**config.mk**
```make
export PLATFORM = asap7
export DESIGN_NAME = adc_align_seq_flat
export DESIGN_NICKNAME = d
export VERILOG_FILES = /design/src/rtl/adc_align_seq_pkg.sv /design/src/rtl/adc_align_seq_if.sv /design/src/rtl/adc_align_seq_win_track.sv /design/src/rtl/adc_align_seq.sv /design/src/flat_wrapper.sv
export SDC_FILE = /design/constraint.sdc
export NUM_CORES = 1
export LEC_CHECK = 0
export ABC_AREA = 1
export BUFFER_PORTS_ARGS = -buffer_cell BUFx2_ASAP7_75t_R
export CAP_MARGIN = 15
export CELL_PAD_IN_SITES_DETAIL_PLACEMENT = 1
export CELL_PAD_IN_SITES_GLOBAL_PLACEMENT = 2
export CORE_ASPECT_RATIO = 1.25
export CORE_MARGIN = 1
export CORE_UTILIZATION = 28
export CORNER = TC
export CTS_BUF_LIST = BUFx16f_ASAP7_75t_R
export DETAILED_ROUTE_END_ITERATION = 8
export PLACE_DENSITY = 0.66
export SETUP_SLACK_MARGIN = 20.0
export SLEW_MARGIN = 30
export SYNTH_ARGS = -nofsm -noshare
export SYNTH_HDL_FRONTEND = slang
export SYNTH_HIERARCHICAL = 1
export SYNTH_MINIMUM_KEEP_SIZE = 0
export SYNTH_SLANG_ARGS = --single-unit
export TNS_END_PERCENT = 10
```
**constraint.sdc**
```tcl
# times in ps, capacitances in fF
create_clock -name CLK -period 660 [get_ports CLK]
set_input_delay 132 -clock CLK [delete_from_list [all_inputs] [get_ports CLK]]
set_output_delay 132 -clock CLK [all_outputs]
set_load 5 [all_outputs]
```
**src/rtl/adc_align_seq_pkg.sv**
```systemverilog
// adc_align_pkg: shared types and constants for the ADC link-training sequencer.
//   state_e : sequencer FSM states
//   trk_t   : per-line stable-window tracker state, sized for the widest
//             supported tap range (64 taps -> 6-bit tap, 7-bit length)
package adc_align_pkg;

  localparam int NLINES     = 9;
  localparam int FRAME_LINE = 8;
  localparam int TAP_W_MAX  = 6;
  localparam int LEN_W_MAX  = 7;

  typedef enum logic [3:0] {
    IDLE  = 4'd0,
    RST1  = 4'd1,
    CAL   = 4'd2,
    SRST  = 4'd3,
    CHECK = 4'd4,
    EVAL  = 4'd5,
    STEP  = 4'd6,
    RST2  = 4'd7,
    APPLY = 4'd8,
    BSLIP = 4'd9,
    EVALF = 4'd10,
    DONE  = 4'd11,
    FAIL  = 4'd12
  } state_e;

  typedef struct packed {
    logic [TAP_W_MAX-1:0] cur_start;
    logic [LEN_W_MAX-1:0] cur_len;
    logic [TAP_W_MAX-1:0] best_start;
    logic [LEN_W_MAX-1:0] best_len;
  } trk_t;

endpackage

```
**src/rtl/adc_align_seq_if.sv**
```systemverilog
// adc_align_seq_if: bundles the CSR handshake and the receiver control/status
// signals of the alignment sequencer.
//   start       CSR -> seq   single-cycle alignment request
//   ins_cnt     rx  -> seq   per-line instability counters, 8 bits per line
//   dly_rst/dly_cal/dly_inc  IODELAY reset/calibrate/increment pulses
//   serdes_rst  ISERDES reset pulse
//   chk_run     check window for the instability counters
//   bs_enb      coherent bitslip enable
//   busy/done/fail/fail_mask/tap_out  status back to the CSR
// modport master = sequencer side, modport slave = receiver/CSR side.
interface adc_align_seq_if #(
  parameter int TAP_W = 6
);
  import adc_align_pkg::*;

  logic                     start;
  logic [8*NLINES-1:0]      ins_cnt;
  logic                     dly_rst;
  logic                     dly_cal;
  logic [NLINES-1:0]        dly_inc;
  logic                     serdes_rst;
  logic                     chk_run;
  logic                     bs_enb;
  logic                     busy;
  logic                     done;
  logic                     fail;
  logic [NLINES-1:0]        fail_mask;
  logic [NLINES*TAP_W-1:0]  tap_out;

  modport master (
    input  start, ins_cnt,
    output dly_rst, dly_cal, dly_inc, serdes_rst, chk_run, bs_enb,
    output busy, done, fail, fail_mask, tap_out
  );

  modport slave (
    output start, ins_cnt,
    input  dly_rst, dly_cal, dly_inc, serdes_rst, chk_run, bs_enb,
    input  busy, done, fail, fail_mask, tap_out
  );

endinterface

```
**src/rtl/adc_align_seq_win_track.sv**
```systemverilog
// align_win_track: tracks the current and the widest stable tap window of one
// serial line while the shared delay is swept.
//   clk, rst    clock and synchronous active-high reset
//   clr         clears all tracker state (new alignment attempt)
//   eval        one-cycle strobe: classify tap 'tap' using 'stable'
//   stable      this line's instability count was within threshold
//   tap         tap currently applied to all lines
//   best_start  first tap of the widest window seen so far
//   best_len    length of that window, saturating at NTAPS
module align_win_track
  import adc_align_pkg::*;
#(
  parameter int NTAPS = 32,
  parameter int TAP_W = 6
) (
  input  logic             clk,
  input  logic             rst,
  input  logic             clr,
  input  logic             eval,
  input  logic             stable,
  input  logic [TAP_W-1:0] tap,
  output logic [TAP_W-1:0] best_start,
  output logic [TAP_W:0]   best_len
);

  localparam logic [LEN_W_MAX-1:0] LEN_SAT = LEN_W_MAX'(NTAPS);

  trk_t trk_q, trk_d;

  // Next tracker state: extend or break the current run, promote on strict growth.
  always_comb begin
    trk_d = trk_q;
    if (clr) begin
      trk_d = '0;
    end else if (eval) begin
      if (stable) begin
        if (trk_q.cur_len == LEN_SAT) begin
          trk_d.cur_len = trk_q.cur_len;
        end else begin
          trk_d.cur_len = trk_q.cur_len + 7'd1;
        end
        if (trk_q.cur_len == 7'd0) begin
          trk_d.cur_start = TAP_W_MAX'(tap);
        end else begin
          trk_d.cur_start = trk_q.cur_start;
        end
        // Strict compare: an equal-length later window never replaces the earlier one.
        if (trk_d.cur_len > trk_q.best_len) begin
          trk_d.best_start = trk_d.cur_start;
          trk_d.best_len   = trk_d.cur_len;
        end else begin
          trk_d.best_start = trk_q.best_start;
          trk_d.best_len   = trk_q.best_len;
        end
      end else begin
        trk_d.cur_len = '0;
      end
    end else begin
      trk_d = trk_q;
    end
  end

  // Tracker state register.
  always_ff @(posedge clk) begin
    if (rst) begin
      trk_q <= '0;
    end else begin
      trk_q <= trk_d;
    end
  end

  assign best_start = trk_q.best_start[TAP_W-1:0];
  assign best_len   = trk_q.best_len[TAP_W:0];

endmodule

```
**src/rtl/adc_align_seq.sv**
```systemverilog
// adc_align_seq: automatic link-training sequencer for one 9-line ADC receiver
// (8 data lines + frame line 8). Resets/calibrates the IODELAYs, sweeps the
// shared tap range measuring instability per tap, centres every line in its
// widest stable window, runs coherent bitslip and reports done/fail.
//   CLK   receiver data clock
//   RST   synchronous active-high reset, aborts any sequence
//   bus   adc_align_seq_if.master: start/ins_cnt in, receiver commands and
//         busy/done/fail/fail_mask/tap_out out (all outputs registered)
// Optional build macro ADC_ALIGN_RETRY_EN: a failed attempt is retried up to
// two more times before FAIL is reported.
module adc_align_seq
  import adc_align_pkg::*;
#(
  parameter int NTAPS   = 32,
  parameter int TAP_W   = 6,
  parameter int SETTLE  = 16,
  parameter int WIN     = 1024,
  parameter int INS_THR = 0,
  parameter int MIN_WIN = 4,
  parameter int BS_CYC  = 64
) (
  input logic               CLK,
  input logic               RST,
  adc_align_seq_if.master   bus
);

  localparam int CNT_W = 16;
  localparam logic [CNT_W-1:0] SETTLE_C   = CNT_W'(SETTLE);
  localparam logic [CNT_W-1:0] WIN_LAST_C = CNT_W'(WIN - 1);
  localparam logic [CNT_W-1:0] WIN_END_C  = CNT_W'(WIN + 1);
  localparam logic [CNT_W-1:0] BS_LAST_C  = CNT_W'(BS_CYC - 1);
  localparam logic [TAP_W-1:0] TAP_LAST_C = TAP_W'(NTAPS - 1);
  localparam logic [TAP_W:0]   MIN_WIN_C  = (TAP_W+1)'(MIN_WIN);
  localparam logic [7:0]       INS_THR_C  = 8'(INS_THR);

  state_e                  state_q, state_d;
  logic [CNT_W-1:0]        cnt_q, cnt_d;
  logic [TAP_W-1:0]        tap_q, tap_d;
  logic [TAP_W:0]          step_q, step_d;
  logic                    dly_rst_q, dly_rst_d;
  logic                    dly_cal_q, dly_cal_d;
  logic [NLINES-1:0]       dly_inc_q, dly_inc_d;
  logic                    serdes_rst_q, serdes_rst_d;
  logic                    chk_run_q, chk_run_d;
  logic                    bs_enb_q, bs_enb_d;
  logic                    busy_q, busy_d;
  logic                    done_q, done_d;
  logic                    fail_q, fail_d;
  logic [NLINES-1:0]       fail_mask_q, fail_mask_d;
  logic [NLINES*TAP_W-1:0] tap_out_q, tap_out_d;
`ifdef ADC_ALIGN_RETRY_EN
  logic [1:0]              retries_q, retries_d;
`endif

  logic                    trk_clr_s;
  logic                    trk_eval_s;
  logic [NLINES-1:0]       stable_s;
  logic [NLINES-1:0]       mask_s;
  logic [NLINES-1:0]       fail_line_s;
  logic [TAP_W:0]          mask_step_s;
  logic [NLINES*TAP_W-1:0] tap_pack_s;
  logic [TAP_W-1:0]        best_start_s [NLINES];
  logic [TAP_W:0]          best_len_s   [NLINES];
  logic [TAP_W-1:0]        target_s     [NLINES];

  assign trk_eval_s = (state_q == EVAL);
  // APPLY decides the next increment mask for the step about to be issued.
  assign mask_step_s = (state_q == APPLY) ? (step_q + (TAP_W+1)'(1)) : '0;

  for (genvar g = 0; g < NLINES; g++) begin : g_line
    assign stable_s[g] = (bus.ins_cnt[8*g +: 8] <= INS_THR_C);

    align_win_track #(
      .NTAPS (NTAPS),
      .TAP_W (TAP_W)
    ) u_trk (
      .clk        (CLK),
      .rst        (RST),
      .clr        (trk_clr_s),
      .eval       (trk_eval_s),
      .stable     (stable_s[g]),
      .tap        (tap_q),
      .best_start (best_start_s[g]),
      .best_len   (best_len_s[g])
    );

    // Window centre; a line that never saw a stable tap keeps target 0.
    assign target_s[g]    = TAP_W'({1'b0, best_start_s[g]} + (best_len_s[g] >> 1));
    assign mask_s[g]      = (mask_step_s < {1'b0, target_s[g]});
    assign fail_line_s[g] = (best_len_s[g] < MIN_WIN_C);
    assign tap_pack_s[TAP_W*g +: TAP_W] = target_s[g];
  end

  // Sequencer next-state and registered-output logic.
  always_comb begin
    state_d      = state_q;
    cnt_d        = cnt_q + 16'd1;
    tap_d        = tap_q;
    step_d       = step_q;
    dly_rst_d    = 1'b0;
    dly_cal_d    = 1'b0;
    dly_inc_d    = '0;
    serdes_rst_d = 1'b0;
    chk_run_d    = chk_run_q;
    bs_enb_d     = bs_enb_q;
    busy_d       = busy_q;
    done_d       = done_q;
    fail_d       = fail_q;
    fail_mask_d  = fail_mask_q;
    tap_out_d    = tap_out_q;
    trk_clr_s    = 1'b0;
`ifdef ADC_ALIGN_RETRY_EN
    retries_d    = retries_q;
`endif
    case (state_q)
      IDLE, DONE, FAIL: begin
        cnt_d = '0;
        if (bus.start) begin
          state_d     = RST1;
          dly_rst_d   = 1'b1;
          busy_d      = 1'b1;
          done_d      = 1'b0;
          fail_d      = 1'b0;
          fail_mask_d = '0;
          tap_out_d   = '0;
          trk_clr_s   = 1'b1;
`ifdef ADC_ALIGN_RETRY_EN
          retries_d   = 2'd0;
`endif
        end else begin
          state_d = state_q;
        end
      end
      RST1: begin
        if (cnt_q == SETTLE_C) begin
          state_d   = CAL;
          cnt_d     = '0;
          dly_cal_d = 1'b1;
        end else begin
          state_d = state_q;
        end
      end
      CAL: begin
        if (cnt_q == SETTLE_C) begin
          state_d      = SRST;
          cnt_d        = '0;
          serdes_rst_d = 1'b1;
        end else begin
          state_d = state_q;
        end
      end
      SRST: begin
        if (cnt_q == SETTLE_C) begin
          state_d   = CHECK;
          cnt_d     = '0;
          tap_d     = '0;
          chk_run_d = 1'b1;
        end else begin
          state_d = state_q;
        end
      end
      CHECK: begin
        // chk_run covers cnt 0..WIN-1, then two quiet cycles let the counters settle.
        if (cnt_q == WIN_END_C) begin
          state_d = EVAL;
          cnt_d   = '0;
        end else if (cnt_q == WIN_LAST_C) begin
          chk_run_d = 1'b0;
        end else begin
          state_d = state_q;
        end
      end
      EVAL: begin
        cnt_d = '0;
        if (tap_q == TAP_LAST_C) begin
          state_d   = RST2;
          dly_rst_d = 1'b1;
        end else begin
          state_d   = STEP;
          dly_inc_d = '1;
        end
      end
      STEP: begin
        if (cnt_q == SETTLE_C) begin
          state_d   = CHECK;
          cnt_d     = '0;
          tap_d     = tap_q + TAP_W'(1);
          chk_run_d = 1'b1;
        end else begin
          state_d = state_q;
        end
      end
      RST2, APPLY: begin
        if (cnt_q == SETTLE_C) begin
          cnt_d  = '0;
          step_d = mask_step_s;
          if (|mask_s) begin
            state_d   = APPLY;
            dly_inc_d = mask_s;
          end else begin
            state_d  = BSLIP;
            bs_enb_d = 1'b1;
          end
        end else begin
          state_d = state_q;
        end
      end
      BSLIP: begin
        if (cnt_q == BS_LAST_C) begin
          state_d  = EVALF;
          cnt_d    = '0;
          bs_enb_d = 1'b0;
        end else begin
          state_d = state_q;
        end
      end
      EVALF: begin
        cnt_d = '0;
        if (|fail_line_s) begin
`ifdef ADC_ALIGN_RETRY_EN
          if (retries_q < 2'd2) begin
            retries_d = retries_q + 2'd1;
            state_d   = RST1;
            dly_rst_d = 1'b1;
            trk_clr_s = 1'b1;
          end else begin
            state_d     = FAIL;
            fail_d      = 1'b1;
            done_d      = 1'b0;
            busy_d      = 1'b0;
            fail_mask_d = fail_line_s;
            tap_out_d   = tap_pack_s;
          end
`else
          state_d     = FAIL;
          fail_d      = 1'b1;
          done_d      = 1'b0;
          busy_d      = 1'b0;
          fail_mask_d = fail_line_s;
          tap_out_d   = tap_pack_s;
`endif
        end else begin
          state_d     = DONE;
          done_d      = 1'b1;
          fail_d      = 1'b0;
          busy_d      = 1'b0;
          fail_mask_d = fail_line_s;
          tap_out_d   = tap_pack_s;
        end
      end
      default: begin
        state_d = IDLE;
      end
    endcase
  end

  // Sequencer state and output registers.
  always_ff @(posedge CLK) begin
    if (RST) begin
      state_q      <= IDLE;
      cnt_q        <= '0;
      tap_q        <= '0;
      step_q       <= '0;
      dly_rst_q    <= 1'b0;
      dly_cal_q    <= 1'b0;
      dly_inc_q    <= '0;
      serdes_rst_q <= 1'b0;
      chk_run_q    <= 1'b0;
      bs_enb_q     <= 1'b0;
      busy_q       <= 1'b0;
      done_q       <= 1'b0;
      fail_q       <= 1'b0;
      fail_mask_q  <= '0;
      tap_out_q    <= '0;
`ifdef ADC_ALIGN_RETRY_EN
      retries_q    <= 2'd0;
`endif
    end else begin
      state_q      <= state_d;
      cnt_q        <= cnt_d;
      tap_q        <= tap_d;
      step_q       <= step_d;
      dly_rst_q    <= dly_rst_d;
      dly_cal_q    <= dly_cal_d;
      dly_inc_q    <= dly_inc_d;
      serdes_rst_q <= serdes_rst_d;
      chk_run_q    <= chk_run_d;
      bs_enb_q     <= bs_enb_d;
      busy_q       <= busy_d;
      done_q       <= done_d;
      fail_q       <= fail_d;
      fail_mask_q  <= fail_mask_d;
      tap_out_q    <= tap_out_d;
`ifdef ADC_ALIGN_RETRY_EN
      retries_q    <= retries_d;
`endif
    end
  end

  assign bus.dly_rst    = dly_rst_q;
  assign bus.dly_cal    = dly_cal_q;
  assign bus.dly_inc    = dly_inc_q;
  assign bus.serdes_rst = serdes_rst_q;
  assign bus.chk_run    = chk_run_q;
  assign bus.bs_enb     = bs_enb_q;
  assign bus.busy       = busy_q;
  assign bus.done       = done_q;
  assign bus.fail       = fail_q;
  assign bus.fail_mask  = fail_mask_q;
  assign bus.tap_out    = tap_out_q;

endmodule

```
**src/flat_wrapper.sv**
```systemverilog
// flat-port wrapper written by rule: the top's interface ports become plain ports
module adc_align_seq_flat import adc_align_pkg::*;
#(
  parameter int NTAPS   = 32,
  parameter int TAP_W   = 6,
  parameter int SETTLE  = 16,
  parameter int WIN     = 1024,
  parameter int INS_THR = 0,
  parameter int MIN_WIN = 4,
  parameter int BS_CYC  = 64
)
  (CLK, RST, bus_start, bus_ins_cnt, bus_dly_rst, bus_dly_cal, bus_dly_inc, bus_serdes_rst, bus_chk_run, bus_bs_enb, bus_busy, bus_done, bus_fail, bus_fail_mask, bus_tap_out);
  adc_align_seq_if #(.TAP_W(TAP_W)) bus_i ();
  input logic CLK;
  input logic RST;
  input wire logic [$bits(bus_i.start)-1:0] bus_start;
  input wire logic [$bits(bus_i.ins_cnt)-1:0] bus_ins_cnt;
  output wire logic [$bits(bus_i.dly_rst)-1:0] bus_dly_rst;
  output wire logic [$bits(bus_i.dly_cal)-1:0] bus_dly_cal;
  output wire logic [$bits(bus_i.dly_inc)-1:0] bus_dly_inc;
  output wire logic [$bits(bus_i.serdes_rst)-1:0] bus_serdes_rst;
  output wire logic [$bits(bus_i.chk_run)-1:0] bus_chk_run;
  output wire logic [$bits(bus_i.bs_enb)-1:0] bus_bs_enb;
  output wire logic [$bits(bus_i.busy)-1:0] bus_busy;
  output wire logic [$bits(bus_i.done)-1:0] bus_done;
  output wire logic [$bits(bus_i.fail)-1:0] bus_fail;
  output wire logic [$bits(bus_i.fail_mask)-1:0] bus_fail_mask;
  output wire logic [$bits(bus_i.tap_out)-1:0] bus_tap_out;
  assign bus_i.start = bus_start;
  assign bus_i.ins_cnt = bus_ins_cnt;
  assign bus_dly_rst = bus_i.dly_rst;
  assign bus_dly_cal = bus_i.dly_cal;
  assign bus_dly_inc = bus_i.dly_inc;
  assign bus_serdes_rst = bus_i.serdes_rst;
  assign bus_chk_run = bus_i.chk_run;
  assign bus_bs_enb = bus_i.bs_enb;
  assign bus_busy = bus_i.busy;
  assign bus_done = bus_i.done;
  assign bus_fail = bus_i.fail;
  assign bus_fail_mask = bus_i.fail_mask;
  assign bus_tap_out = bus_i.tap_out;
  adc_align_seq #(.NTAPS(NTAPS), .TAP_W(TAP_W), .SETTLE(SETTLE), .WIN(WIN), .INS_THR(INS_THR), .MIN_WIN(MIN_WIN), .BS_CYC(BS_CYC)) u_core (.CLK(CLK), .RST(RST), .bus(bus_i));
endmodule
```
**asap7_excerpts/config.mk**
```make
# Some lines of asap7/config.mk
# The design's config.mk overrides what is set with ?=.
export DONT_USE_CELLS          = *x1p*_ASAP7* *xp*_ASAP7*
export DONT_USE_CELLS          += SDF* ICG*
export PLACE_DENSITY ?= 0.60
export MIN_ROUTING_LAYER       ?= M2
export MIN_CLK_ROUTING_LAYER   ?= M4
export MAX_ROUTING_LAYER       ?= M7
```
**asap7_excerpts/tech.lef**
```lef
# Some lines of asap7/lef/asap7_tech_1x_201209.lef
LAYER M2
  TYPE ROUTING ;
  DIRECTION HORIZONTAL ;
  WIDTH 0.018 ;
  PITCH 0.045 0.036 ;
END M2
LAYER M3
  TYPE ROUTING ;
  DIRECTION VERTICAL ;
  PITCH 0.036 ;
  WIDTH 0.018 ;
END M3
LAYER M4
  TYPE ROUTING ;
  DIRECTION HORIZONTAL ;
  PITCH 0.048 ;
  WIDTH 0.024 ;
END M4
LAYER M5
  TYPE ROUTING ;
  DIRECTION VERTICAL ;
  PITCH 0.048 ;
  WIDTH 0.024 ;
END M5
LAYER M6
  TYPE ROUTING ;
  DIRECTION HORIZONTAL ;
  PITCH 0.064 ;
  WIDTH 0.032 ;
END M6
LAYER M7
  TYPE ROUTING ;
  DIRECTION VERTICAL ;
  PITCH 0.064 ;
  WIDTH 0.032 ;
  TYPE ROUTING ;
  DIRECTION VERTICAL ;
END M7
# Some lines of asap7/lef/asap7sc7p5t_28_R_1x_220121a.lef
SITE asap7sc7p5t
  CLASS CORE ;
  SIZE 0.054 BY 0.270 ;
END asap7sc7p5t
```
**asap7_excerpts/setRC.tcl**
```tcl
# Some lines of asap7/setRC.tcl
# Resistance in kohm and capacitance in fF, per um of wire. Final timing uses extracted values instead.
set_layer_rc -layer M2 -resistance 4.62311E-02 -capacitance 1.84542E-01
set_layer_rc -layer M3 -resistance 3.63251E-02 -capacitance 1.53955E-01
set_layer_rc -layer M4 -resistance 2.03083E-02 -capacitance 1.89434E-01
set_layer_rc -layer M5 -resistance 1.93005E-02 -capacitance 1.71593E-01
set_layer_rc -layer M6 -resistance 1.18619E-02 -capacitance 1.76146E-01
set_layer_rc -layer M7 -resistance 1.25311E-02 -capacitance 1.47030E-01
set_wire_rc -signal -resistance 3.23151E-02 -capacitance 1.73323E-01
set_wire_rc -clock -resistance 5.13971E-02 -capacitance 1.44549E-01
```
**asap7_excerpts/cells.lib**
```liberty
/* An excerpt, not the whole library; the values are those that the flow read. It holds, for a
   selection of cell families, the type with the most instances after synthesis of run 1. It also
   covers part of the worst setup path after synthesis of run 1. Some of that path's arcs have their
   delay table, with only the index points near the path's slews and loads. Where several tables fit
   an arc's edges, the slowest sets its delay; tables that set no delay on this path are left out.
   Units and nominal conditions, the same in each file, are given once. Other cells, attributes and
   tables are omitted. */
/* asap7/lib/NLDM/asap7sc7p5t_AO_RVT_TT_nldm_211120.lib.gz */
library (asap7sc7p5t_AO_RVT_TT_nldm_211120) {
  delay_model : table_lookup;
  capacitive_load_unit (1,ff);
  leakage_power_unit : "1pW";
  time_unit : "1ps";
  voltage_unit : "1V";
  input_threshold_pct_fall : 50;
  input_threshold_pct_rise : 50;
  nom_temperature : 25;
  nom_voltage : 0.7;
  output_threshold_pct_fall : 50;
  output_threshold_pct_rise : 50;
  slew_lower_threshold_pct_fall : 10;
  slew_lower_threshold_pct_rise : 10;
  slew_upper_threshold_pct_fall : 90;
  slew_upper_threshold_pct_rise : 90;
  operating_conditions (PVT_0P7V_25C) {
    process : 1;
    temperature : 25;
    voltage : 0.7;
  }
  lu_table_template (delay_template_7x7_x1) {
    variable_1 : input_net_transition;
    variable_2 : total_output_net_capacitance;
  }
  cell (AOI21x1_ASAP7_75t_R) {
    area : 0.11664;
    leakage_power () {
      value : 126.959;
    }
    pin (Y) {
      direction : output;
      function : "(!A1 * !B) + (!A2 * !B)";
      timing () {
        related_pin : "B";
        timing_sense : negative_unate;
        timing_type : combinational;
        when : "(A1 * !A2)";
        cell_rise (delay_template_7x7_x1) {
          index_1 ("10, 20, 40");
          index_2 ("0.72, 1.44");
          values ( \
            "11.7541, 14.7002", \
            "14.8806, 17.9231", \
            "19.17, 23.2923" \
          );
        }
      }
    }
    pin (A1) {
      direction : input;
      capacitance : 1.11252;
    }
    pin (A2) {
      direction : input;
      capacitance : 0.963289;
    }
    pin (B) {
      direction : input;
      capacitance : 1.13437;
    }
  }
}
/* asap7/lib/NLDM/asap7sc7p5t_INVBUF_RVT_TT_nldm_220122.lib.gz */
library (asap7sc7p5t_INVBUF_RVT_TT_nldm_211120) {
  lu_table_template (delay_template_7x7_x1) {
    variable_1 : input_net_transition;
    variable_2 : total_output_net_capacitance;
  }
  cell (BUFx2_ASAP7_75t_R) {
    area : 0.0729;
    pin (Y) {
      direction : output;
      function : "A";
      timing () {
        related_pin : "A";
        timing_sense : positive_unate;
        timing_type : combinational;
        cell_rise (delay_template_7x7_x1) {
          index_1 ("20, 40");
          index_2 ("1.44, 2.88, 5.76");
          values ( \
            "22.2077, 25.515, 31.5351", \
            "27.6291, 31.04, 37.1229" \
          );
        }
      }
    }
    pin (A) {
      direction : input;
      capacitance : 0.534279;
    }
  }
  cell (INVx1_ASAP7_75t_R) {
    area : 0.04374;
    leakage_power () {
      value : 51.1588;
    }
    pin (Y) {
      direction : output;
      function : "!A";
      timing () {
        related_pin : "A";
        timing_sense : negative_unate;
        timing_type : combinational;
        cell_rise (delay_template_7x7_x1) {
          index_1 ("10, 20, 40");
          index_2 ("1.44, 2.88");
          values ( \
            "11.6159, 17.3129", \
            "15.2686, 21.1646", \
            "20.6986, 28.2361" \
          );
        }
      }
    }
    pin (A) {
      direction : input;
      capacitance : 0.619928;
    }
  }
}
/* asap7/lib/NLDM/asap7sc7p5t_OA_RVT_TT_nldm_211120.lib.gz */
library (asap7sc7p5t_OA_RVT_TT_nldm_211120) {
  cell (OAI21x1_ASAP7_75t_R) {
    area : 0.11664;
    leakage_power () {
      value : 140.085;
    }
    pin (Y) {
      direction : output;
      function : "(!A1 * !A2) + (!B)";
    }
    pin (A1) {
      direction : input;
      capacitance : 1.1124;
    }
    pin (A2) {
      direction : input;
      capacitance : 0.952497;
    }
    pin (B) {
      direction : input;
      capacitance : 1.25069;
    }
  }
}
/* asap7/lib/NLDM/asap7sc7p5t_SEQ_RVT_TT_nldm_220123.lib */
library (asap7sc7p5t_SEQ_RVT_TT_nldm_220123) {
  cell (DFFHQNx1_ASAP7_75t_R) {
    area : 0.2916;
    leakage_power () {
      value : 229.737;
    }
    pin (QN) {
      direction : output;
      function : "IQN";
    }
    pin (CLK) {
      direction : input;
      capacitance : 0.474736;
    }
    pin (D) {
      direction : input;
      capacitance : 0.558822;
    }
    ff (IQN,IQNN) {
      clocked_on : "CLK";
      next_state : "!D";
    }
  }
}
/* asap7/lib/NLDM/asap7sc7p5t_SIMPLE_RVT_TT_nldm_211120.lib.gz */
library (asap7sc7p5t_SIMPLE_RVT_TT_nldm_211120) {
  lu_table_template (delay_template_7x7_x1) {
    variable_1 : input_net_transition;
    variable_2 : total_output_net_capacitance;
  }
  cell (FAx1_ASAP7_75t_R) {
    area : 0.20412;
    pin (CON) {
      direction : output;
      function : "(!A * !B) + (!A * !CI) + (!B * !CI)";
      timing () {
        related_pin : "CI";
        timing_sense : negative_unate;
        timing_type : combinational;
        when : "(!A * B)";
        cell_rise (delay_template_7x7_x1) {
          index_1 ("10, 20, 40");
          index_2 ("0.72, 1.44, 2.88, 5.76");
          values ( \
            "20.0723, 25.8776, 37.3081, 60.1437", \
            "23.0903, 28.9828, 40.3977, 63.193", \
            "29.4827, 35.5839, 47.0042, 69.6555" \
          );
        }
      }
    }
    pin (SN) {
      direction : output;
      function : "(A * B * !CI) + (A * !B * CI) + (!A * B * CI) + (!A * !B * !CI)";
    }
    pin (A) {
      direction : input;
      capacitance : 1.82696;
    }
    pin (B) {
      direction : input;
      capacitance : 1.99671;
    }
    pin (CI) {
      direction : input;
      capacitance : 1.49446;
    }
  }
  cell (NAND2x1_ASAP7_75t_R) {
    area : 0.08748;
    leakage_power () {
      value : 91.2355;
    }
    pin (Y) {
      direction : output;
      function : "(!A) + (!B)";
      timing () {
        related_pin : "B";
        timing_sense : negative_unate;
        timing_type : combinational;
        cell_rise (delay_template_7x7_x1) {
          index_1 ("10, 20, 40");
          index_2 ("0.72, 1.44");
          values ( \
            "10.162, 13.1686", \
            "13.3084, 16.7799", \
            "17.7759, 22.5123" \
          );
        }
      }
    }
    pin (A) {
      direction : input;
      capacitance : 0.990183;
    }
    pin (B) {
      direction : input;
      capacitance : 0.990331;
    }
  }
  cell (NOR2x1_ASAP7_75t_R) {
    area : 0.08748;
    pin (Y) {
      direction : output;
      function : "(!A * !B)";
      timing () {
        related_pin : "A";
        timing_sense : negative_unate;
        timing_type : combinational;
        cell_fall (delay_template_7x7_x1) {
          index_1 ("5, 10, 20");
          index_2 ("0.72, 1.44, 2.88");
          values ( \
            "8.83461, 11.2902, 16.0554", \
            "10.4794, 12.9493, 17.715", \
            "13.661, 16.4268, 21.2972" \
          );
        }
      }
    }
    pin (A) {
      direction : input;
      capacitance : 1.00136;
    }
    pin (B) {
      direction : input;
      capacitance : 1.01718;
    }
  }
  cell (XOR2x2_ASAP7_75t_R) {
    area : 0.16038;
    pin (Y) {
      direction : output;
      function : "(A * !B) + (!A * B)";
      timing () {
        related_pin : "A";
        timing_sense : negative_unate;
        timing_type : combinational;
        when : "B";
        cell_fall (delay_template_7x7_x1) {
          index_1 ("10, 20");
          index_2 ("1.44, 2.88");
          values ( \
            "27.7236, 30.7287", \
            "30.4971, 33.4898" \
          );
        }
      }
    }
    pin (A) {
      direction : input;
      capacitance : 0.920837;
    }
    pin (B) {
      direction : input;
      capacitance : 0.972031;
    }
  }
}
```
Word level (Yosys, flattened, before mapping) --
Cells that the tools add are included.
Storage, ports and cells: register bits after elaboration 347, input port bits 75, output and inout port bits 80, logic and storage cells 297
Operators by class: add/subtract/negate cells 21, $lt $le $gt $ge 36, eq/ne operators 38, mux-type cells 101, bitwise operators 2, reductions and logical operators 48
Operator list (number):
- 2-to-1 mux 7 bit | 46
- one-hot mux 54 bit (2 select lines) | 1
- <= comparator 8 x 1 -> 1 bit (second input constant) | 9
- adder 7 x 1 -> 7 bit (second input constant) | 10
- 2-to-1 mux 6 bit | 11
- one-hot mux 16 bit (4 select lines) | 1
- == test 7 x 6 -> 1 bit (second input constant) | 9
- greater-than comparator 7 bit | 9
- zero test 7 bit | 9
- less-than comparator 7 x 3 -> 1 bit (second input constant) | 9
- less-than comparator 7 x 6 -> 1 bit | 9
- adder 6 bit | 9
- 2-to-1 mux 54 bit | 1
- 2-to-1 mux 16 bit | 3
- 2-to-1 mux 9 bit | 4
- one-hot mux 4 bit (9 select lines) | 1
- one-hot mux 9 bit (2 select lines) | 2
- AND reduction 3 bit | 10
- 2-to-1 mux 4 bit | 7
- AND reduction 2 bit | 11
- == test 4 bit (second input constant) | 5
- inequality test 2 x 1 -> 1 bit (second input constant) | 9
- OR reduction 9 bit | 2
- adder 16 x 1 -> 16 bit (second input constant) | 1
- other kinds (23) | 58

Longest topological paths before layout --
Gate-level depths: netlist of run 1.
depth in word-level cells 7, gate-level depth with buffers 19, depth with buffers taken out 18

By module --
Netlist of run 1, hierarchy kept.
By module, submodules not included:
- align_win_track (u_core.g_line[0].u_trk ...) | times used 6, cells an instance 242, area each 29.277 um2, sequential area each 7.582 um2
- adc_align_seq | times used 1, cells an instance 1242, area each 138.860 um2, sequential area each 32.951 um2
- align_win_track (u_core.g_line[7].u_trk ...) | times used 2, cells an instance 240, area each 29.685 um2, sequential area each 7.582 um2
- align_win_track (u_core.g_line[6].u_trk) | times used 1, cells an instance 232, area each 28.154 um2, sequential area each 7.582 um2

Worst setup path before layout of run 1 --
No wires, ideal clock.
path type flip-flop to flip-flop, start point reg u_core.g_line[8].u_trk.trk_q (netlist bit u_core/g_line[8].u_trk/best_len[2]), end point reg u_core.bs_enb_q, in the netlist u_core/bus.bs_enb, library setup time 20.7 ps, arrival time 444.3 ps, required time 639.3 ps, path slack 195.0 ps, stages on the path, launching flop included 20, buffers on the path 2, clock period less this slack 465.0 ps, cells stage by stage DFFHQNx1 > BUFx2 > INVx1 > BUFx2 > FAx1 > FAx1 > INVx1 > FAx1 > FAx1 > XOR2x2 > XOR2x2 > NOR3x1 > NOR2x1 > NAND2x1 > NOR2x1 > AOI21x1 > NAND2x1 > NOR3x1 > OAI21x1 > AOI21x1
On the way: cells in the longest elaborated chain, start to end 5
RTL lines:
- from (decl) | line adc_align_seq_win_track.sv:28 | trk_t trk_q, trk_d;
- from (signal assigned) | line adc_align_seq_win_track.sv:68 | trk_q <= trk_d;
- adder 6 bit | line adc_align_seq.sv:88 | assign target_s[g] = TAP_W'({1'b0, best_start_s[g]} + (best_len_s[g] >> 1));
- less-than comparator 7 x 6 -> 1 bit | line adc_align_seq.sv:89 | assign mask_s[g] = (mask_step_s < {1'b0, target_s[g]});
- OR reduction 9 bit | line adc_align_seq.sv:197 | if (|mask_s) begin
- inequality test 2 bit (no line)
- AND reduction 4 bit (no line)
- to (signal assigned) | line adc_align_seq.sv:288 | bs_enb_q <= bs_enb_d;
- to (decl) | line adc_align_seq.sv:45 | logic bs_enb_q, bs_enb_d;
Every way passes these cells. A chain may end at the register's enable or synchronous reset.

Worst setup path in the final report of run 1 --
Ends and elaborated chain as after synthesis.

Cells and area after synthesis of run 1, for the excerpt's cell types --
Cells by type:
- INVx1 | number 542, total area 23.707 um2
- DFFHQNx1 | number 347, total area 101.185 um2
- AOI21x1 | number 314, total area 36.625 um2
- OAI21x1 | number 307, total area 35.808 um2
- NAND2x1 | number 258, total area 22.570 um2
- NOR2x1 | number 235, total area 20.558 um2
- BUFx2 | number 186, total area 13.559 um2
- XOR2x2 | number 113, total area 18.123 um2
- FAx1 | number 12, total area 2.449 um2
- types not in the excerpt (34) | number 1092, total area 127.458 um2
- total | number 3406, total area 402.044 um2

Cell delays on the worst setup path before layout of run 1 --
No wires, ideal clock.
Launch: path type flip-flop to flip-flop, clock arrival at the launching flip-flop 0.0 ps
Arcs:
- DFFHQNx1 | timing arc CLK->QN, edge in and out rise->fall, input transition 0.0 ps, load 0.53 fF, cell delay 42.3 ps, arrival at the output 42.3 ps
- BUFx2 | timing arc A->Y, edge in and out fall->fall, input transition 17.1 ps, load 4.89 fF, cell delay 29.4 ps, arrival at the output 71.7 ps
- INVx1 | timing arc A->Y, edge in and out fall->rise, input transition 20.9 ps, load 1.78 fF, cell delay 16.9 ps, arrival at the output 88.7 ps
- BUFx2 | timing arc A->Y, edge in and out rise->rise, input transition 20.7 ps, load 3.39 fF, cell delay 26.8 ps, arrival at the output 115.5 ps
- FAx1 | timing arc B->CON, edge in and out rise->fall, input transition 19.0 ps, load 1.49 fF, cell delay 24.8 ps, arrival at the output 140.2 ps
- FAx1 | timing arc CI->CON, edge in and out fall->rise, input transition 32.4 ps, load 0.62 fF, cell delay 26.2 ps, arrival at the output 166.4 ps
- INVx1 | timing arc A->Y, edge in and out rise->fall, input transition 37.4 ps, load 1.49 fF, cell delay 17.5 ps, arrival at the output 183.9 ps
- FAx1 | timing arc CI->CON, edge in and out fall->rise, input transition 19.1 ps, load 1.49 fF, cell delay 29.1 ps, arrival at the output 213.0 ps
- FAx1 | timing arc CI->CON, edge in and out rise->fall, input transition 46.5 ps, load 0.96 fF, cell delay 27.5 ps, arrival at the output 240.6 ps
- XOR2x2 | timing arc B->Y, edge in and out fall->rise, input transition 33.0 ps, load 0.84 fF, cell delay 39.9 ps, arrival at the output 280.5 ps
- XOR2x2 | timing arc A->Y, edge in and out rise->fall, input transition 10.7 ps, load 2.32 fF, cell delay 29.7 ps, arrival at the output 310.2 ps
- NOR3x1 | timing arc C->Y, edge in and out fall->rise, input transition 14.9 ps, load 0.96 fF, cell delay 15.6 ps, arrival at the output 325.9 ps
- NOR2x1 | timing arc A->Y, edge in and out rise->fall, input transition 19.8 ps, load 0.99 fF, cell delay 14.6 ps, arrival at the output 340.5 ps
- NAND2x1 | timing arc B->Y, edge in and out fall->rise, input transition 20.3 ps, load 0.96 fF, cell delay 14.6 ps, arrival at the output 355.1 ps
- NOR2x1 | timing arc A->Y, edge in and out rise->fall, input transition 16.5 ps, load 2.12 fF, cell delay 17.5 ps, arrival at the output 372.5 ps
- AOI21x1 | timing arc B->Y, edge in and out fall->rise, input transition 20.9 ps, load 0.99 fF, cell delay 16.2 ps, arrival at the output 388.8 ps
- NAND2x1 | timing arc B->Y, edge in and out rise->fall, input transition 18.6 ps, load 1.28 fF, cell delay 12.1 ps, arrival at the output 400.9 ps
- NOR3x1 | timing arc B->Y, edge in and out fall->rise, input transition 14.0 ps, load 1.94 fF, cell delay 18.7 ps, arrival at the output 419.6 ps
- OAI21x1 | timing arc A2->Y, edge in and out rise->fall, input transition 25.2 ps, load 0.96 fF, cell delay 12.7 ps, arrival at the output 432.3 ps
- AOI21x1 | timing arc A2->Y, edge in and out fall->rise, input transition 14.0 ps, load 0.56 fF, cell delay 11.9 ps, arrival at the output 444.3 ps
End of the path: arrival time 444.3 ps, required time 639.3 ps, path slack 195.0 ps

==> impl_metrics.tcl, run 1 <==
set metrics [dict create \
    rows 156 \
    die_w_um 35.9 \
    path_class "flip-flop to flip-flop" \
    p_leak_nw 413 \
    min_period_ps 495 \
    ir_drop_mv 2.29 \
    setup_viol 0 \
    htreeDepth 1 \
    pwr-share-seq 0.453 \
    die_area_um2 1590 \
    finalCritPeriodShare 0.750 \
    clock_latency_ps 83 \
    yosysWarnings 42 \
    start_util 0.282 \
    synth_nets 3484 \
    pwr-share-clk 0.374 \
    hpwl_mm 7.47 \
    grt_pass1_vias 25906 \
    clk_pin_slew_ps 16 \
    cts_inserted_buffers 24 \
    groute.usage.overall 0.0722 \
    hold_class "flip-flop to flip-flop" \
    grt_start_max_net_pins 66 \
    cts-resized-gates 0 \
    routedWlPerCell_um 2.54 \
    routed_wl_mm 9.61 \
    via_count 26958 \
    ctsHoldBuffers 0 \
    chipHeight_um 44.3 \
    worst-slew-pin-transition_ps 182 \
    sw_frac_of_total 0.311 \
    drt_iter0_markers 333 \
    via_per_inst 7.13 \
    fin_total_pwr_mw 1.42 \
    syn_area_um2 401 \
    gp_congestion 0.559 \
    hold_violations 0 \
    post_route_cells_drive_above_1_share 0.218 \
    rsz0062_at_grt "no" \
    synth_cells 3397 \
    power_switching_uw 442 \
    cts.sinks 347 \
    cp.required_ps 724 \
    powerDensity_nw_per_um2 3430 \
    root_buffer "BUFx16f" \
    syn_area_per_cell_um2 0.118 \
    comb_power_share 0.173 \
    core-area_um2 1420 \
    final_nets 3461 \
    cp.arrival_ps 559 \
    grt_pass1_wl_mm 14.6 \
    clock_skew_ps 10.3 \
    p_int_uw 978 \
    drc 0 \
    status "complete, no violations" \
    pin_count 155 \
    postRouteAntennaNets 0 \
    postCtsSetupBuffers 0 \
    diodes 0 \
    overflow 0 \
    cp_max_fo 5 \
    relSlewSlack 0.431 \
    final.setup.tns_ps 0 \
    startpoint_type "flip-flop" \
    cap_violations 0 \
    tritoncts "built" \
    firstDrtPassIters 4 \
    numPortBuffers 154 \
    syn2layout_area_growth_pct 3.33 \
    crit_path_end_kind "flip-flop" \
    slew_viol_final 0 \
    clk_path_buf_depth 3 \
    fmax_ghz 2.02 \
]
## power by group through the flow
stage | Sequential (mW) | Combinational (mW) | Clock, mW
2_1_floorplan | 0.663 | 0.197 | 0
3_3_place_gp | 0.664 | 0.244 | 0
3_5_place_dp | 0.664 | 0.243 | 0
4_1_cts | 0.644 | 0.244 | 0.542
5_1_grt | 0.642 | 0.260 | 0.561
6_report | 0.644 | 0.246 | 0.531
## cells in the final DEF, fill, tap and decap left out, drive strengths merged
cell type and instances:
AND4 14, AO21 132, XNOR2 20, OR3 14, INV 611, FA 12
AO22 43, OAI22 7, AND2 142, NAND3 172, NOR3 29, OR2 18
AO32 70, DFFHQN 347, OA211 6, NOR2 268, BUF 206, AOI22 3
OAI21 307, OA21 81, MAJ 16, NAND2 284, AOI21 314, OA22 2
OR4 24, XOR2 121, AOI211 2, OR5 4, AND5 4, AND3 116
## per-stage QoR
stage	instance area [µm²]	std cells	setup slack [ps]	utilization	hold slack, ps
6_report	415	3780	165	0.291	63.6
3_3_place_gp	404	3730	163	0.284	64.0
4_1_cts	413	3771	163	0.290	64.2
3_5_place_dp	404	3730	164	0.284	64.1
2_1_floorplan	401	3397	195	-	51.4
5_1_grt	415	3780	141	0.291	67.1
## per-layer routing
| layer | GRT usage | wire length (µm) | up-vias |
|---|---|---|---|
| M6 | 0 | 0 | 0 |
| M1 | - | - | 10904 |
| M2 | 0.178 | 4280 | 15271 |
| M5 | 0.00916 | 144 | 0 |
| M4 | 0.0123 | 476 | 95 |
| M7 | 0 | 0 | - |
| M3 | 0.150 | 4710 | 688 |
## path summary, 6_finish.rpt
| check | cells past startpoint | from | slack, ps | end |
|---|---|---|---|---|
| max | 17 | u_core/g_line[8].u_trk/best_len[2]$_SDFFE_PP0P_ | 165 | u_core/bus.bs_enb$_SDFFE_PP0P_ |
| min | 3 | u_core/g_line[8].u_trk/best_start[3]$_SDFFE_PP0P_ | 64 | u_core/g_line[8].u_trk/best_start[3]$_SDFFE_PP0P_ |
| min reg2reg | 3 | u_core/g_line[8].u_trk/best_start[3]$_SDFFE_PP0P_ | 64 | u_core/g_line[8].u_trk/best_start[3]$_SDFFE_PP0P_ |
| max reg2reg | 17 | u_core/g_line[8].u_trk/best_len[2]$_SDFFE_PP0P_ | 165 | u_core/bus.bs_enb$_SDFFE_PP0P_ |
## worst max-delay path: stages, from the launching register on
cell      delay [ps]
DFFHQNx1          73
INVx1             41
FAx1              36
FAx1              30
INVx1             19
FAx1              30
FAx1              28
XOR2x2            40
XOR2x2            30
INVx1             17
OAI21x1           12
NAND2x1           19
NOR2x1            21
AOI21x1           18
NAND2x1           13
NOR3x1            22
OAI21x1           14
AOI21x1           13
## flip-flops by register name, summed over array words and instances (netlist names)
register	cells
u_core/tap_q	6
u_core/g_line.u_trk/best_start	54
u_core/bus.dly_inc	9
u_core/bus.fail_mask	9
u_core/bus.serdes_rst	1
u_core/g_line.u_trk/trk_q	117
u_core/step_q	7
u_core/bus.dly_rst	1
u_core/state_q	4
u_core/bus.dly_cal	1
u_core/g_line.u_trk/best_len	63
u_core/bus.bs_enb	1
u_core/bus.busy	1
u_core/bus.fail	1
u_core/cnt_q	16
u_core/bus.tap_out	54
u_core/bus.chk_run	1
u_core/bus.done	1
## final cells by class
class / count / area, µm²
multi-input cells: 2225 / 252
clock inverters: 15 / 0.991
fillers: 7791 / 1010
clock buffers: 26 / 8.34
repair buffers: 180 / 14.1
well taps: 391 / 11.4
inverters: 596 / 27.0
flip-flops and latches: 347 / 101
No activity file was read; power rests on OpenSTA's default activity.
==> inputs of run 2 (changes only) <==
PLACE_DENSITY = 0.69   (was 0.66)
clock period = 400 ps   (was 660 ps; I/O delays follow)
==> impl_metrics.tcl, run 2 (synthesized netlist as in run 1, its figures left out) <==
set metrics [dict create \
    cap_violations 0 \
    cpMostUsedCell "FAx1" \
    cp.arrival_ps 506 \
    chipHeight_um 44.3 \
    path_buf_inv 2 \
    routedWlPerCell_um 2.47 \
    cp.required_ps 463 \
    groute.usage.overall 0.0725 \
    hold_ws_ps 53.2 \
    diodes 0 \
    hpwl_mm 7.62 \
    pin_count 155 \
    cp_cell_sequence "INVx2 -> AND2x4 -> FAx1 -> FAx1 -> INVx1 -> FAx1 -> FAx1 -> XOR2x2 -> XOR2x2 -> NOR3x1 -> NOR2x1 -> NAND2x1 -> NOR2x1 -> AOI21x1 -> NAND2x1 -> NOR3x1 -> OAI21x1 -> AOI21x1" \
    drt_iter0_markers 411 \
    final.setup.tns_ps -95.3 \
    violations "setup timing" \
    crit_path_end_kind "flip-flop" \
    syn2layout_area_growth_pct 7.89 \
    status "finished with violations" \
    routed_wl_mm 9.73 \
    rows 156 \
    firstDrtPassIters 4 \
    clk_path_buf_depth 3 \
    clock_skew_ps 8.50 \
    via_count 27933 \
    die_w_um 35.9 \
    powerDensity_nw_per_um2 5800 \
    path_class "flip-flop to flip-flop" \
    overflow 0 \
    via_per_inst 7.09 \
    hold_violations 0 \
    root_buffer "BUFx16f" \
    final_nets 3621 \
    core-area_um2 1420 \
    final_cell_mix "538 x INVx1, 346 x DFFHQNx1, 314 x AOI21x1" \
    die_area_um2 1590 \
    dpl.cell_count 3889 \
    relSlewSlack 0.460 \
    setup_viol 3 \
    htreeDepth 1 \
    min_period_ps 443 \
    slew_viol_final 0 \
    cts.sinks 347 \
    cts_inserted_buffers 23 \
    crit_family "simple AND/OR/NAND/NOR gates" \
    rsz0062_at_grt "yes" \
    critPathMaxStageDelay_ps 58 \
    finalWorstSetupSlack_ps -43.2 \
    gp_congestion 0.553 \
    hold_class "flip-flop to flip-flop" \
    regMostFlops "u_core/g_line.u_trk/trk_q" \
    postRouteAntennaNets 0 \
    p_leak_nw 451 \
    pre_cts_slack_ps -52.9 \
    grt_pass1_wl_mm 14.7 \
    cp_max_fo 3 \
    tritoncts "built" \
    grt_start_max_net_pins 54 \
    ctsHoldBuffers 0 \
    post_route_cells_drive_above_1_share 0.258 \
    numPortBuffers 154 \
    startpoint_type "flip-flop" \
    design_area_um2 433 \
    start_util 0.282 \
    postLayoutCoreUtil 0.304 \
    clock_latency_ps 81 \
    fmax_ghz 2.26 \
    drc 0 \
    placed_area_um2 420 \
    fin_cells 3941 \
    clk_pin_slew_ps 17 \
    grt_pass1_vias 26753 \
    ir_drop_mv 2.82 \
    mostFrequentLayoutCell "INVx1" \
    fin_total_pwr_mw 2.51 \
    cp_slowest_cell "DFFHQNx1" \
    worst-slew-pin-transition_ps 173 \
    largest_reg_flops 117 \
    finalCritPeriodShare 1.11 \
]
run 2: changes by cell type in the layout (fill, tap and decap cells not counted), moves of 3 or more:
cell     previous run  this run
INVx1             544       538
BUFx16f            26        29
NAND2x1           258       255
BUFx3              16       147
NOR2x1            235       232
NOR2x2             33        36
AND2x2            136       131
NAND2x2            26        29
BUFx6f             10        34
AND2x4              6        11
run 2: path summary, 6_finish.rpt:
kind / start / to / slack, ps / cells past startpoint
worst max-delay path: u_core/g_line[8].u_trk/best_len[1]$_SDFFE_PP0P_ / u_core/bus.bs_enb$_SDFFE_PP0P_ / -43 / 18
worst min register to register: u_core/bus.bs_enb$_SDFFE_PP0P_ / u_core/bus.bs_enb$_SDFFE_PP0P_ / 53 / 1
worst min-delay path: u_core/bus.bs_enb$_SDFFE_PP0P_ / u_core/bus.bs_enb$_SDFFE_PP0P_ / 53 / 1
worst max register to register: u_core/g_line[8].u_trk/best_len[1]$_SDFFE_PP0P_ / u_core/bus.bs_enb$_SDFFE_PP0P_ / -43 / 18
run 2: repair_timing:
| item | CTS | global route |
|---|---|---|
| hold endpoints to repair | 0 | 0 |
| cloned | 0 | 1 |
| setup buffers | 0 | 10 |
| resized for setup | 3 | 28 |
| pin swaps | 9 | 113 |
| setup endpoints to repair | 18 | 80 |
run 2: layout make-up:
type,count,area [µm²]
Fill cell,8041,991
Clock inverter,12,1.18
Sequential cell,347,101
Inverter,596,27.0
Tap cell,391,11.4
Multi-Input combinational cell,2225,253
Timing Repair Buffer,341,30.1
Clock buffer,29,9.30
run 2: power by group:
group / leakage [nW] / switching, mW / internal (mW) / total (mW)
registers: 75.9 / 0.00756 / 1.05 / 1.06
logic: 359 / 0.329 / 0.188 / 0.518
clock network: 15.9 / 0.425 / 0.511 / 0.936
run 2: routing by layer:
metal  vias up  wire length, µm  track usage
M1       11225                -            -
M2       15914             4360        0.180
M3         709             4770        0.151
M4          85              463       0.0110
M5           0              136      0.00851
M6           0                0            0
M7           -                0            0
